### config.mk
export PLATFORM = asap7
export DESIGN_NAME = param_sync_fifo_flat
export DESIGN_NICKNAME = d
export VERILOG_FILES = /design/src/rtl/param_sync_fifo_if.sv /design/src/rtl/param_sync_fifo.sv /design/src/flat_wrapper.sv
export SDC_FILE = /design/constraint.sdc
export NUM_CORES = 1
export LEC_CHECK = 0
export CAP_MARGIN = 20
export CORE_UTILIZATION = 35
export CORNER = TC
export CTS_CLUSTER_DIAMETER = 40
export DETAILED_ROUTE_END_ITERATION = 8
export DONT_BUFFER_PORTS = 1
export PLACE_DENSITY = 0.5
export SYNTH_ARGS = -nofsm -noshare
export SYNTH_HDL_FRONTEND = slang
export SYNTH_SLANG_ARGS = --single-unit
### constraint.sdc
# times in ps, capacitances in fF
create_clock -name clk -period 970 [get_ports clk]
set_clock_uncertainty 10 [all_clocks]
set_input_delay 194 -clock clk [delete_from_list [all_inputs] [get_ports clk]]
set_output_delay 194 -clock clk [all_outputs]
set_load 0.5 [all_outputs]
### src/rtl/param_sync_fifo_if.sv
// Producer/consumer bundle for param_sync_fifo; master drives requests, slave is the FIFO.
// No latency of its own; full/empty/count carry the backpressure back to the master.
interface param_sync_fifo_if #(
   parameter int DATA_WIDTH = 8,
   parameter int ADDR_WIDTH = 5
);
   logic                  wr_en;
   logic [DATA_WIDTH-1:0] data_in;
   logic                  rd_en;
   logic                  clr_err;
   logic [DATA_WIDTH-1:0] data_out;
   logic                  rd_valid;
   logic                  full;
   logic                  empty;
   logic                  almost_full;
   logic                  almost_empty;
   logic [ADDR_WIDTH:0]   count;
   logic                  overflow;
   logic                  underflow;

   modport master (
      output wr_en, data_in, rd_en, clr_err,
      input  data_out, rd_valid, full, empty, almost_full, almost_empty,
             count, overflow, underflow
   );

   modport slave (
      input  wr_en, data_in, rd_en, clr_err,
      output data_out, rd_valid, full, empty, almost_full, almost_empty,
             count, overflow, underflow
   );
endinterface

### src/rtl/param_sync_fifo.sv
// Single-clock FIFO, full DEPTH usable; read data 1 cycle after rd_en (FWFT=0) or head shown directly (FWFT=1).
// Writes while full and reads while empty are dropped and latched into sticky overflow/underflow flags.
module param_sync_fifo #(
   parameter int DATA_WIDTH      = 8,
   parameter int ADDR_WIDTH      = 5,
   parameter int ALMOST_FULL_TH  = (2 ** ADDR_WIDTH) - 2,
   parameter int ALMOST_EMPTY_TH = 2,
   parameter bit FWFT            = 1'b0
) (
   input logic               clk,
   input logic               reset,
   param_sync_fifo_if.slave  fifo
);
   localparam int DEPTH = 2 ** ADDR_WIDTH;
   localparam logic [ADDR_WIDTH:0] PTR_ONE = (ADDR_WIDTH + 1)'(1);
   localparam logic [ADDR_WIDTH:0] AF_TH   = (ADDR_WIDTH + 1)'(ALMOST_FULL_TH);
   localparam logic [ADDR_WIDTH:0] AE_TH   = (ADDR_WIDTH + 1)'(ALMOST_EMPTY_TH);

   if (ALMOST_FULL_TH < 1 || ALMOST_FULL_TH > DEPTH - 1) begin : g_bad_af
      $error("param_sync_fifo: ALMOST_FULL_TH must lie in 1..DEPTH-1");
   end
   if (ALMOST_EMPTY_TH < 1 || ALMOST_EMPTY_TH > DEPTH - 1) begin : g_bad_ae
      $error("param_sync_fifo: ALMOST_EMPTY_TH must lie in 1..DEPTH-1");
   end

   logic [DATA_WIDTH-1:0] mem [DEPTH];
   logic [ADDR_WIDTH:0]   wr_ptr;
   logic [ADDR_WIDTH:0]   rd_ptr;
   logic [ADDR_WIDTH:0]   occ;
   logic                  ovf;
   logic                  udf;
   logic                  is_full;
   logic                  is_empty;
   logic                  wr_acc;
   logic                  rd_acc;

   // The extra pointer bit separates "wrapped once" (full) from "equal" (empty).
   assign is_empty = (wr_ptr == rd_ptr);
   assign is_full  = (wr_ptr[ADDR_WIDTH] != rd_ptr[ADDR_WIDTH]) &&
                     (wr_ptr[ADDR_WIDTH-1:0] == rd_ptr[ADDR_WIDTH-1:0]);
   assign wr_acc   = fifo.wr_en && !is_full;
   assign rd_acc   = fifo.rd_en && !is_empty;

   always_ff @(posedge clk) begin
      if (reset && wr_acc) begin
         mem[wr_ptr[ADDR_WIDTH-1:0]] <= fifo.data_in;
      end
   end

   always_ff @(posedge clk) begin
      if (!reset) begin
         wr_ptr <= '0;
         rd_ptr <= '0;
         occ    <= '0;
         ovf    <= 1'b0;
         udf    <= 1'b0;
      end else begin
         if (wr_acc) begin
            wr_ptr <= wr_ptr + PTR_ONE;
         end
         if (rd_acc) begin
            rd_ptr <= rd_ptr + PTR_ONE;
         end
         unique case ({wr_acc, rd_acc})
            2'b10:   occ <= occ + PTR_ONE;
            2'b01:   occ <= occ - PTR_ONE;
            default: occ <= occ;
         endcase
         // A fresh error in the same cycle as clr_err must not be lost.
         if (fifo.wr_en && is_full) begin
            ovf <= 1'b1;
         end else if (fifo.clr_err) begin
            ovf <= 1'b0;
         end
         if (fifo.rd_en && is_empty) begin
            udf <= 1'b1;
         end else if (fifo.clr_err) begin
            udf <= 1'b0;
         end
      end
   end

   if (FWFT) begin : g_fwft
      assign fifo.data_out = mem[rd_ptr[ADDR_WIDTH-1:0]];
      assign fifo.rd_valid = !is_empty;
   end else begin : g_reg_read
      logic [DATA_WIDTH-1:0] dout_q;
      logic                  vld_q;

      always_ff @(posedge clk) begin
         if (!reset) begin
            dout_q <= '0;
            vld_q  <= 1'b0;
         end else begin
            vld_q <= rd_acc;
            if (rd_acc) begin
               dout_q <= mem[rd_ptr[ADDR_WIDTH-1:0]];
            end
         end
      end

      assign fifo.data_out = dout_q;
      assign fifo.rd_valid = vld_q;
   end

   assign fifo.full         = is_full;
   assign fifo.empty        = is_empty;
   assign fifo.count        = occ;
   assign fifo.almost_full  = (occ >= AF_TH);
   assign fifo.almost_empty = (occ <= AE_TH);
   assign fifo.overflow     = ovf;
   assign fifo.underflow    = udf;
endmodule

### src/flat_wrapper.sv
// flat-port wrapper written by rule: the top's interface ports become plain ports
module param_sync_fifo_flat 
#(
   parameter int DATA_WIDTH      = 8,
   parameter int ADDR_WIDTH      = 5,
   parameter int ALMOST_FULL_TH  = (2 ** ADDR_WIDTH) - 2,
   parameter int ALMOST_EMPTY_TH = 2,
   parameter bit FWFT            = 1'b0
)
  (clk, reset, fifo_wr_en, fifo_data_in, fifo_rd_en, fifo_clr_err, fifo_data_out, fifo_rd_valid, fifo_full, fifo_empty, fifo_almost_full, fifo_almost_empty, fifo_count, fifo_overflow, fifo_underflow);
  param_sync_fifo_if #(.DATA_WIDTH(DATA_WIDTH), .ADDR_WIDTH(ADDR_WIDTH)) fifo_i ();
  input logic clk;
  input logic reset;
  input wire logic [$bits(fifo_i.wr_en)-1:0] fifo_wr_en;
  input wire logic [$bits(fifo_i.data_in)-1:0] fifo_data_in;
  input wire logic [$bits(fifo_i.rd_en)-1:0] fifo_rd_en;
  input wire logic [$bits(fifo_i.clr_err)-1:0] fifo_clr_err;
  output wire logic [$bits(fifo_i.data_out)-1:0] fifo_data_out;
  output wire logic [$bits(fifo_i.rd_valid)-1:0] fifo_rd_valid;
  output wire logic [$bits(fifo_i.full)-1:0] fifo_full;
  output wire logic [$bits(fifo_i.empty)-1:0] fifo_empty;
  output wire logic [$bits(fifo_i.almost_full)-1:0] fifo_almost_full;
  output wire logic [$bits(fifo_i.almost_empty)-1:0] fifo_almost_empty;
  output wire logic [$bits(fifo_i.count)-1:0] fifo_count;
  output wire logic [$bits(fifo_i.overflow)-1:0] fifo_overflow;
  output wire logic [$bits(fifo_i.underflow)-1:0] fifo_underflow;
  assign fifo_i.wr_en = fifo_wr_en;
  assign fifo_i.data_in = fifo_data_in;
  assign fifo_i.rd_en = fifo_rd_en;
  assign fifo_i.clr_err = fifo_clr_err;
  assign fifo_data_out = fifo_i.data_out;
  assign fifo_rd_valid = fifo_i.rd_valid;
  assign fifo_full = fifo_i.full;
  assign fifo_empty = fifo_i.empty;
  assign fifo_almost_full = fifo_i.almost_full;
  assign fifo_almost_empty = fifo_i.almost_empty;
  assign fifo_count = fifo_i.count;
  assign fifo_overflow = fifo_i.overflow;
  assign fifo_underflow = fifo_i.underflow;
  param_sync_fifo #(.DATA_WIDTH(DATA_WIDTH), .ADDR_WIDTH(ADDR_WIDTH), .ALMOST_FULL_TH(ALMOST_FULL_TH), .ALMOST_EMPTY_TH(ALMOST_EMPTY_TH), .FWFT(FWFT)) u_core (.clk(clk), .reset(reset), .fifo(fifo_i));
endmodule
* Word-level counts from Yosys, hierarchy flattened
Memory sizes are Yosys's and may differ from the RTL's. A register that Yosys moved wholly into a read port is not among the register bits.
Index checks and enable logic that the tools add are counted.
** Cells by class
- Add/subtract/negate cells :: 4
- $lt $le $gt $ge :: 2
- Mux-type cells :: 6
- Reduce and logical (&&, ||, !) cells :: 12
- Equality and inequality tests :: 5
** Operators by type and width (count)
- $add 6x1->6 const B :: 3
- $pmux 6 s2 :: 1
- $eq 6x6->1 :: 1
- $ge 6x5->1 const B :: 1
- $le 6x2->1 const B :: 1
- $logic_and 1x1->1 :: 6
- $reduce_bool 2->1 :: 3
- $sub 6x1->6 const B :: 1
- $eq 5x5->1 :: 1
- $mux 1 :: 5
- $logic_not 1->1 :: 3
- $eq 2x1->1 const B :: 1
- $eq 2x2->1 const B :: 1
- $ne 1x1->1 :: 1
** Storage, ports and cells
- Bits of input ports :: 13
- Output and inout port bits :: 21
- Word-level logic and storage cells :: 36
- Register bits :: 21
- Memories :: 1
- RAM bits :: 256
** Memories
- u_core.mem :: depth 32, bits a word 8, rd ports 1, clocked after Yosys merged registers in 1, wr ports 1, line param_sync_fifo.sv:26 : logic [DATA_WIDTH-1:0] mem [DEPTH];

* Longest topological paths before layout
Gate-level depths: netlist of the first run.
- Depth in word-level cells :: 7
- Gate-level depth with buffers :: 12
- Gate-level depth less buffers :: 10

* Worst setup path after synthesis of the first run
No wires, ideal clock.
- Path type :: input port to flip-flop
- Start point :: in fifo_wr_en
- End point :: reg u_core.occ[4], in the netlist u_core.fifo.count[4]
- Stages on the path :: 10
- Buffers on the path :: 1
- Arrival :: 441.1 ps
- Setup time :: 7.1 ps
- Required time :: 952.9 ps
- Setup slack :: 511.8 ps
- Cell sequence :: INVx1 AO31x2 BUFx6f NAND2x1 INVx1 FAx1 INVx1 OR5x1 AND4x1 OR4x2
** On the way
- Cells in the longest elaborated chain, start to end :: 3
- Elaborated cells on any way between the ends :: 5
- Classes of those cells :: eq/ne (2); mux (1); reduce/logical (2)
** Ends and longest elaborated chain
- start, declared :: line flat_wrapper.sv:14 : input wire logic [$bits(fifo_i.wr_en)-1:0] fifo_wr_en;
- $logic_and 1x1->1 (*) :: line param_sync_fifo.sv:41 : assign wr_acc = fifo.wr_en && !is_full;
- $eq 2x1->1 or $eq 2x2->1 (tied branches) :: line param_sync_fifo.sv:64 : unique case ({wr_acc, rd_acc})
- $pmux 6 s2 or $reduce_bool 2->1 (tied branches)
- end signal, assigned :: line param_sync_fifo.sv:65 : 2'b10: occ <= occ + PTR_ONE;
- end signal, assigned :: line param_sync_fifo.sv:66 : 2'b01: occ <= occ - PTR_ONE;
- end, declared :: line param_sync_fifo.sv:29 : logic [ADDR_WIDTH:0] occ;
Every way passes the cells marked *; elsewhere a longest branch is shown, timed or not.
A chain may end at the register's enable or synchronous reset.

* Worst setup path after layout of the first run
- Start point :: reg u_core.wr_ptr[4]
- End point :: out fifo_empty
** On the way
- Cells in the longest elaborated chain, start to end :: 1
** Ends and longest elaborated chain
- start, declared :: line param_sync_fifo.sv:27 : logic [ADDR_WIDTH:0] wr_ptr;
- start signal, assigned :: line param_sync_fifo.sv:59 : wr_ptr <= wr_ptr + PTR_ONE;
- $eq 6x6->1 :: line param_sync_fifo.sv:38 : assign is_empty = (wr_ptr == rd_ptr);
- end, declared :: line flat_wrapper.sv:21 : output wire logic [$bits(fifo_i.empty)-1:0] fifo_empty;
Every way passes these cells.

==> results.sh, run 1 <==
export IMPL_critPathKind="reg2out"
export IMPL_rows=88
export IMPL_period_share=0.5546
export IMPL_syn_inst=1582
export IMPL_setup_viol=0
export IMPL_reg2regPathDepth=7
export IMPL_cts_resized=0
export IMPL_slowest_stage="DFFHQNx1"
export IMPL_max_clock_path_buffers=3
export IMPL_worst_slew_pin_slew_ps=341.3
export IMPL_place_gp_congestion=0.5771
export IMPL_crit_chain="XOR2x1, OR4x2, OR3x1, INVx1"
export IMPL_ios=34
export IMPL_switchingPower_mw=0.2382
export IMPL_grt_pass1_wl_mm=6.845
export IMPL_status="finished with violations"
export IMPL_yosysSeqAreaShare=0.4111
export IMPL_netlist_area_um2=202.1
export IMPL_antennaDiodeCount=0
export IMPL_drt_wl_total_mm=4.674
export IMPL_grt_total_usage=0.08127
export IMPL_post_cts_setup_buffers=0
export IMPL_hp_class="reg2reg"
export IMPL_rrSetupSlack_ps=434
export IMPL_area_growth_pct=0.1153
export IMPL_core_area_um2=569.7
export IMPL_wl_per_cell_um=2.845
export IMPL_power_density_nw_per_um2=4244
export IMPL_cts_hold_buf=0
export IMPL_fin_ws_ps=432.0
export IMPL_htreeDepth=1
export IMPL_synth_top_cell_by_area="DFFHQNx1"
export IMPL_total_power_mw=0.8588
export IMPL_numCtsBuffers=18
export IMPL_leakagePower_nw=189.6
export IMPL_die_y_um=26.03
export IMPL_tns_ps=0
export IMPL_synth_flop_cell="DFFHQNx1"
export IMPL_dr_pass1_iters=4
export IMPL_reg2reg_to="u_core.mem[15][2]$_DFFE_PP_"
export IMPL_cp_max_fo=13
export IMPL_clkLatencyLatePin_ps=91
export IMPL_yosys_warnings=1
export IMPL_ir_drop_mv=1.220
export IMPL_slew_headroom=-0.06650
export IMPL_p_int_mw=0.6204
export IMPL_pwr_share_comb=0.197
export IMPL_clockPowerShare=0.320
export IMPL_hold_start="u_core.mem[5][1]$_DFFE_PP_"
export IMPL_overflow=0
export IMPL_worst_hold_slack_ps=41.32
export IMPL_ant_nets=0
export IMPL_synth_area_top_cells="DFFHQNx1 41%, AO21x1 9.5%, NAND2x1 8.6%"
export IMPL_cts_root_buffer="BUFx8"
export IMPL_slew_viol_final=39
export IMPL_cts_tree="done"
export IMPL_holdPathStages=1
export IMPL_avgSynthCellArea_um2=0.1278
export IMPL_crit_required_ps=766
export IMPL_sw_frac_of_total=0.2774
export IMPL_violations="slew limit"
export IMPL_nNetsFinal=1470
export IMPL_rsz0062_at_grt="false"
export IMPL_drtIter0Drc=253
export IMPL_finalCriticalPeriod_ps=538.0
export IMPL_pre_cts_ws_ps=449.5
export IMPL_reg2reg_from="u_core.rd_ptr[0]$_SDFFE_PN0P_"
export IMPL_syn_nets=1596
export IMPL_fmax_ghz=1.859
export IMPL_die_w_um=26.03
export IMPL_startpoint_type="register"
export IMPL_seqPwrFrac=0.483
export IMPL_worst_ep_arrival_time_ps=334
export IMPL_dieArea_um2=677.6
export IMPL_grt_max_degree=120
export IMPL_viasPerCell=7.925
export IMPL_clk_pin_slew_ps=19
export IMPL_hold_viol=0
export IMPL_synthTopCellsByCount="285 x DFFHQNx1, 219 x AO21x1, 199 x NAND2x1, 158 x NOR2x1, 110 x INVx1"
export IMPL_async_flop_share=0
export IMPL_synth_cell_type_count=39
export IMPL_yosysTopAreaCellShare=0.4111
export IMPL_grt_pass1_vias=11166
export IMPL_min_to="u_core.mem[5][1]$_DFFE_PP_"
export IMPL_cp_end_kind="primary output"
export IMPL_ys_ff_latch=285
export IMPL_yosys_cell_count_top_type="DFFHQNx1"
export IMPL_dp_hpwl_mm=2.897
export IMPL_portBuffers=0
export IMPL_drive_gt1_frac=0.2106
export IMPL_drc_errors=0
export IMPL_initial_core_util=0.3548
export IMPL_clock_sinks=285
export IMPL_maxCapViolations=0
export IMPL_max_stage_delay_ps=93
export IMPL_vias=13021
-- layout by cell type (no fill, tap or decap), drive strengths merged --
cell type,synthesis,final
XOR2,6,6
OR5,9,9
OA33,1,1
NOR2,158,158
AOI211,1,1
AOI22,7,7
NAND2,199,199
AO221,7,7
INV,110,113
OA211,74,74
OA222,1,1
AOI221,17,17
AND4,8,8
BUF,153,35
OAI21,26,26
AND2,68,68
AND5,7,7
AND3,46,46
OA21,93,93
OR2,4,4
OA31,2,2
AO33,4,4
AO21,219,219
NOR3,1,1
OR3,48,48
OR4,4,4
NAND3,1,1
AO31,2,2
XNOR2,11,11
DFFHQN,285,285
AO32,9,9
FA,1,1
-- power by group through the flow --
stage | logic, mW | registers [mW] | clock network, mW
2_1_floorplan | 0.164 | 0.419 | 0
3_3_place_gp | 0.168 | 0.426 | 0
3_5_place_dp | 0.168 | 0.426 | 0
4_1_cts | 0.169 | 0.415 | 0.279
5_1_grt | 0.178 | 0.416 | 0.290
6_report | 0.169 | 0.415 | 0.275
-- sequential cells by signal (all words and copies together), names as in the netlist --
name / cells
u_core.fifo.data_out: 8
u_core.wr_ptr: 6
u_core.fifo.underflow: 1
u_core.mem: 256
u_core.fifo.count: 6
u_core.fifo.overflow: 1
u_core.rd_ptr: 6
u_core.fifo.rd_valid: 1
-- worst max-delay path by stage --
stage                                              from                           endpoint  slack (ps)  cells after the start
after floorplan                              fifo_wr_en  u_core.fifo.count[4]$_SDFFE_PN0P_         512                     10
final                     u_core.wr_ptr[4]$_SDFFE_PN0P_                         fifo_empty         432                      4
after global placement    u_core.rd_ptr[0]$_SDFFE_PN0P_        u_core.mem[15][2]$_DFFE_PP_         456                      7
after detailed placement  u_core.rd_ptr[0]$_SDFFE_PN0P_        u_core.mem[15][2]$_DFFE_PP_         449                      7
after global routing      u_core.rd_ptr[0]$_SDFFE_PN0P_        u_core.mem[15][0]$_DFFE_PP_         413                      7
after CTS                 u_core.rd_ptr[3]$_SDFFE_PN0P_                         fifo_empty         430                      4
-- layout make-up --
cell class / instances / area [um2]
multi-input combinational: 1034 / 101.4
clock buffer: 28 / 6.882
tap: 176 / 5.132
clock inverter: 3 / 0.2916
inverter: 110 / 4.826
fill: 2640 / 367.3
timing repair buffer: 7 / 0.7290
sequential: 285 / 83.14
-- per-stage QoR --
step / std cells / area [um2] / utilization
global placement: 1612 / 195.2 / 0.3426
CTS: 1643 / 202.4 / 0.3552
finish: 1643 / 202.4 / 0.3552
detailed placement: 1612 / 195.2 / 0.3426
global route: 1643 / 202.4 / 0.3552
floorplan: 1582 / 202.1 / -
-- layer usage --
metal | global-route usage | wire length [um] | vias to the layer above
M2 | 0.2035 | 2042 | 7409
M5 | 0.01089 | 54 | 0
M3 | 0.1622 | 2237 | 545
M6 | 0 | 0 | 0
M1 | - | - | 5035
M4 | 0.01807 | 340 | 32
M7 | 0 | 0 | -
-- worst max-delay path, delay by kind of cell (launching register included) --
family | cells | cell delay, ps
buffers and inverters | 1 | 12
flip-flops | 1 | 93
XOR/XNOR | 1 | 43
AND/OR/NAND/NOR | 2 | 96
-- cells by family (layout without fill, tap and decap cells) --
kind of cell	Yosys count	after routing	synth area share
xor gates and xnor gates	17	17	0.01363
buffers and inverters	263	148	0.08735
adders and majority gates	1	1	0.001010
AOI/OAI and AO/OA	463	463	0.2417
DFF	285	285	0.4111
and+or+nand+nor	553	553	0.2452
Note: power is estimated with default switching activity, not from simulation.
==> run 2, diff against run 1 <==
Settings changed: PLACE_DENSITY 0.5 to 0.52.
Clock period 970 ps to 490 ps, I/O delays scaled along.
==> results.sh, run 2 (synthesis results as in run 1) <==
export IMPL_finalCriticalPeriod_ps=435.0
export IMPL_place_gp_congestion=0.5653
export IMPL_cts_root_buffer="BUFx8"
export IMPL_ir_drop_mv=2.954
export IMPL_htreeDepth=1
export IMPL_reg2reg_from="u_core.rd_ptr[1]$_SDFFE_PN0P_"
export IMPL_slew_headroom=0.2798
export IMPL_crit_required_ps=563
export IMPL_drt_wl_total_mm=4.537
export IMPL_rows=88
export IMPL_wl_per_cell_um=2.731
export IMPL_hold_start="reset"
export IMPL_grt_pass1_vias=11254
export IMPL_post_route_util=0.3590
export IMPL_die_y_um=26.03
export IMPL_dr_pass1_iters=4
export IMPL_min_to="u_core.fifo.count[0]$_SDFFE_PN0P_"
export IMPL_cp_end_kind="register"
export IMPL_grt_max_degree=96
export IMPL_worst_ep_arrival_time_ps=508
export IMPL_holdPathStages=1
export IMPL_cts_hold_buf=0
export IMPL_vias=13079
export IMPL_power_density_nw_per_um2=8420
export IMPL_cp_max_fo=12
export IMPL_maxCapViolations=0
export IMPL_final_cell_mix="284 x DFFHQNx1, 219 x AO21x1, 199 x NAND2x1, 158 x NOR2x1, 109 x INVx1"
export IMPL_startpoint_type="register"
export IMPL_nNetsFinal=1489
export IMPL_seqCellArea_um2=83.14
export IMPL_status="finished, final reports clean"
export IMPL_multi_input_comb_area_um2=101.4
export IMPL_grt_pass1_wl_mm=6.746
export IMPL_hp_class="in2reg"
export IMPL_dieArea_um2=677.6
export IMPL_viasPerCell=7.874
export IMPL_dp_hpwl_mm=2.881
export IMPL_numCtsBuffers=18
export IMPL_drive_gt1_frac=0.2202
export IMPL_tns_ps=0
export IMPL_slowest_stage="DFFHQNx1"
export IMPL_busiest_layer="M2"
export IMPL_slew_viol_final=0
export IMPL_period_share=0.8878
export IMPL_max_stage_delay_ps=65
export IMPL_grt_util_m4=0.01510
export IMPL_overflow=0
export IMPL_clk_pin_slew_ps=16
export IMPL_rrSetupSlack_ps=55
export IMPL_hold_viol=0
export IMPL_antennaDiodeCount=0
export IMPL_largest_reg_flops=256
export IMPL_fmax_ghz=2.299
export IMPL_ios=34
export IMPL_clock_sinks=285
export IMPL_drc_errors=0
export IMPL_rsz0062_at_grt="false"
export IMPL_post_cts_setup_buffers=0
export IMPL_crit_chain="XOR2x1, OR4x2, OA31x2, NAND2x1, INVx1, FAx1, INVx1, OR5x1, AND4x1, OR4x2"
export IMPL_cts_resized=0
export IMPL_area_growth_pct=1.169
export IMPL_setup_viol=0
export IMPL_reg2reg_to="u_core.fifo.count[4]$_SDFFE_PN0P_"
export IMPL_die_w_um=26.03
export IMPL_initial_core_util=0.3548
export IMPL_leakagePower_nw=194.2
export IMPL_drtIter0Drc=269
export IMPL_reg2regPathDepth=10
export IMPL_grt_use_m3=0.1550
export IMPL_fillers=2631
export IMPL_worst_slew_pin_slew_ps=230.5
export IMPL_layout_commonest_cell="DFFHQNx1"
export IMPL_clkLatencyLatePin_ps=89
export IMPL_cts_tree="done"
export IMPL_core_area_um2=569.7
export IMPL_max_clock_path_buffers=3
export IMPL_critPathKind="reg2reg"
export IMPL_portBuffers=0
export IMPL_grt_total_usage=0.07929
export IMPL_ant_nets=0
export IMPL_m2_usage=0.2075
-- run 2: changes by cell type in the layout (fill, tap and decap cells not counted) --
cell and delta:
BUFx2 -1, BUFx24 +1, BUFx3 +16, BUFx6f +4
INVx3 -1, INVx8 -1
-- run 2: layout make-up --
cell class              instances  share of cell area
clock buffers                  29             0.03643
multi-input cells            1034              0.4957
repair buffers                 26             0.01226
flip-flops and latches        285              0.4065
inverters                     110             0.02360
well taps                     176             0.02510
clock inverters                 1           0.0003565
-- run 2: metrics by stage --
stage               instance area, um2  power [mW]  hold slack (ps)  setup WS (ps)  std cells
finish                           204.5       1.722            7.667          54.97       1661
global route                     204.5       1.768            3.214          39.77       1661
CTS                              204.5       1.732            2.835          56.94       1661
detailed placement               197.0       1.179            41.42          59.88       1631
global placement                 197.0       1.179            40.79          59.97       1631
floorplan                        202.1       1.154            39.39          89.26       1582
-- run 2: metal layers --
layer,vias up,routed length (um)
M1,5074,-
M2,7461,2085
M3,512,2111
M4,32,294
M5,0,45
M6,0,0
M7,-,0
-- run 2: how the worst max path moves through the flow --
stage                                        startpoint                                    to  slack (ps)  cells past startpoint
after floorplan           u_core.rd_ptr[4]$_SDFFE_PN0P_     u_core.fifo.count[4]$_SDFFE_PN0P_          89                     11
after global placement    u_core.rd_ptr[1]$_SDFFE_PN0P_  u_core.fifo.data_out[1]$_SDFFE_PN0P_          60                      8
after global routing      u_core.rd_ptr[1]$_SDFFE_PN0P_     u_core.fifo.count[4]$_SDFFE_PN0P_          40                     10
after detailed placement  u_core.rd_ptr[1]$_SDFFE_PN0P_  u_core.fifo.data_out[1]$_SDFFE_PN0P_          60                      8
final                     u_core.rd_ptr[1]$_SDFFE_PN0P_     u_core.fifo.count[4]$_SDFFE_PN0P_          55                     10
after CTS                 u_core.rd_ptr[1]$_SDFFE_PN0P_  u_core.fifo.data_out[1]$_SDFFE_PN0P_          57                      8
-- run 2: worst max-delay path: cells and delay by family (launching register included) --
| kind | cells | cell delay [ps] |
|---|---|---|
| simple gates | 5 | 193 |
| fa+ha+maj | 1 | 41 |
| flops | 1 | 65 |
| buf+inv | 2 | 44 |
| compound gates | 1 | 46 |
| xor+xnor | 1 | 31 |
-- run 2: power by group --
part | internal, mW | total, mW | switching (mW)
Sequential | 0.773 | 0.813 | 0.0394
Clock | 0.317 | 0.565 | 0.248
Combinational | 0.165 | 0.345 | 0.180
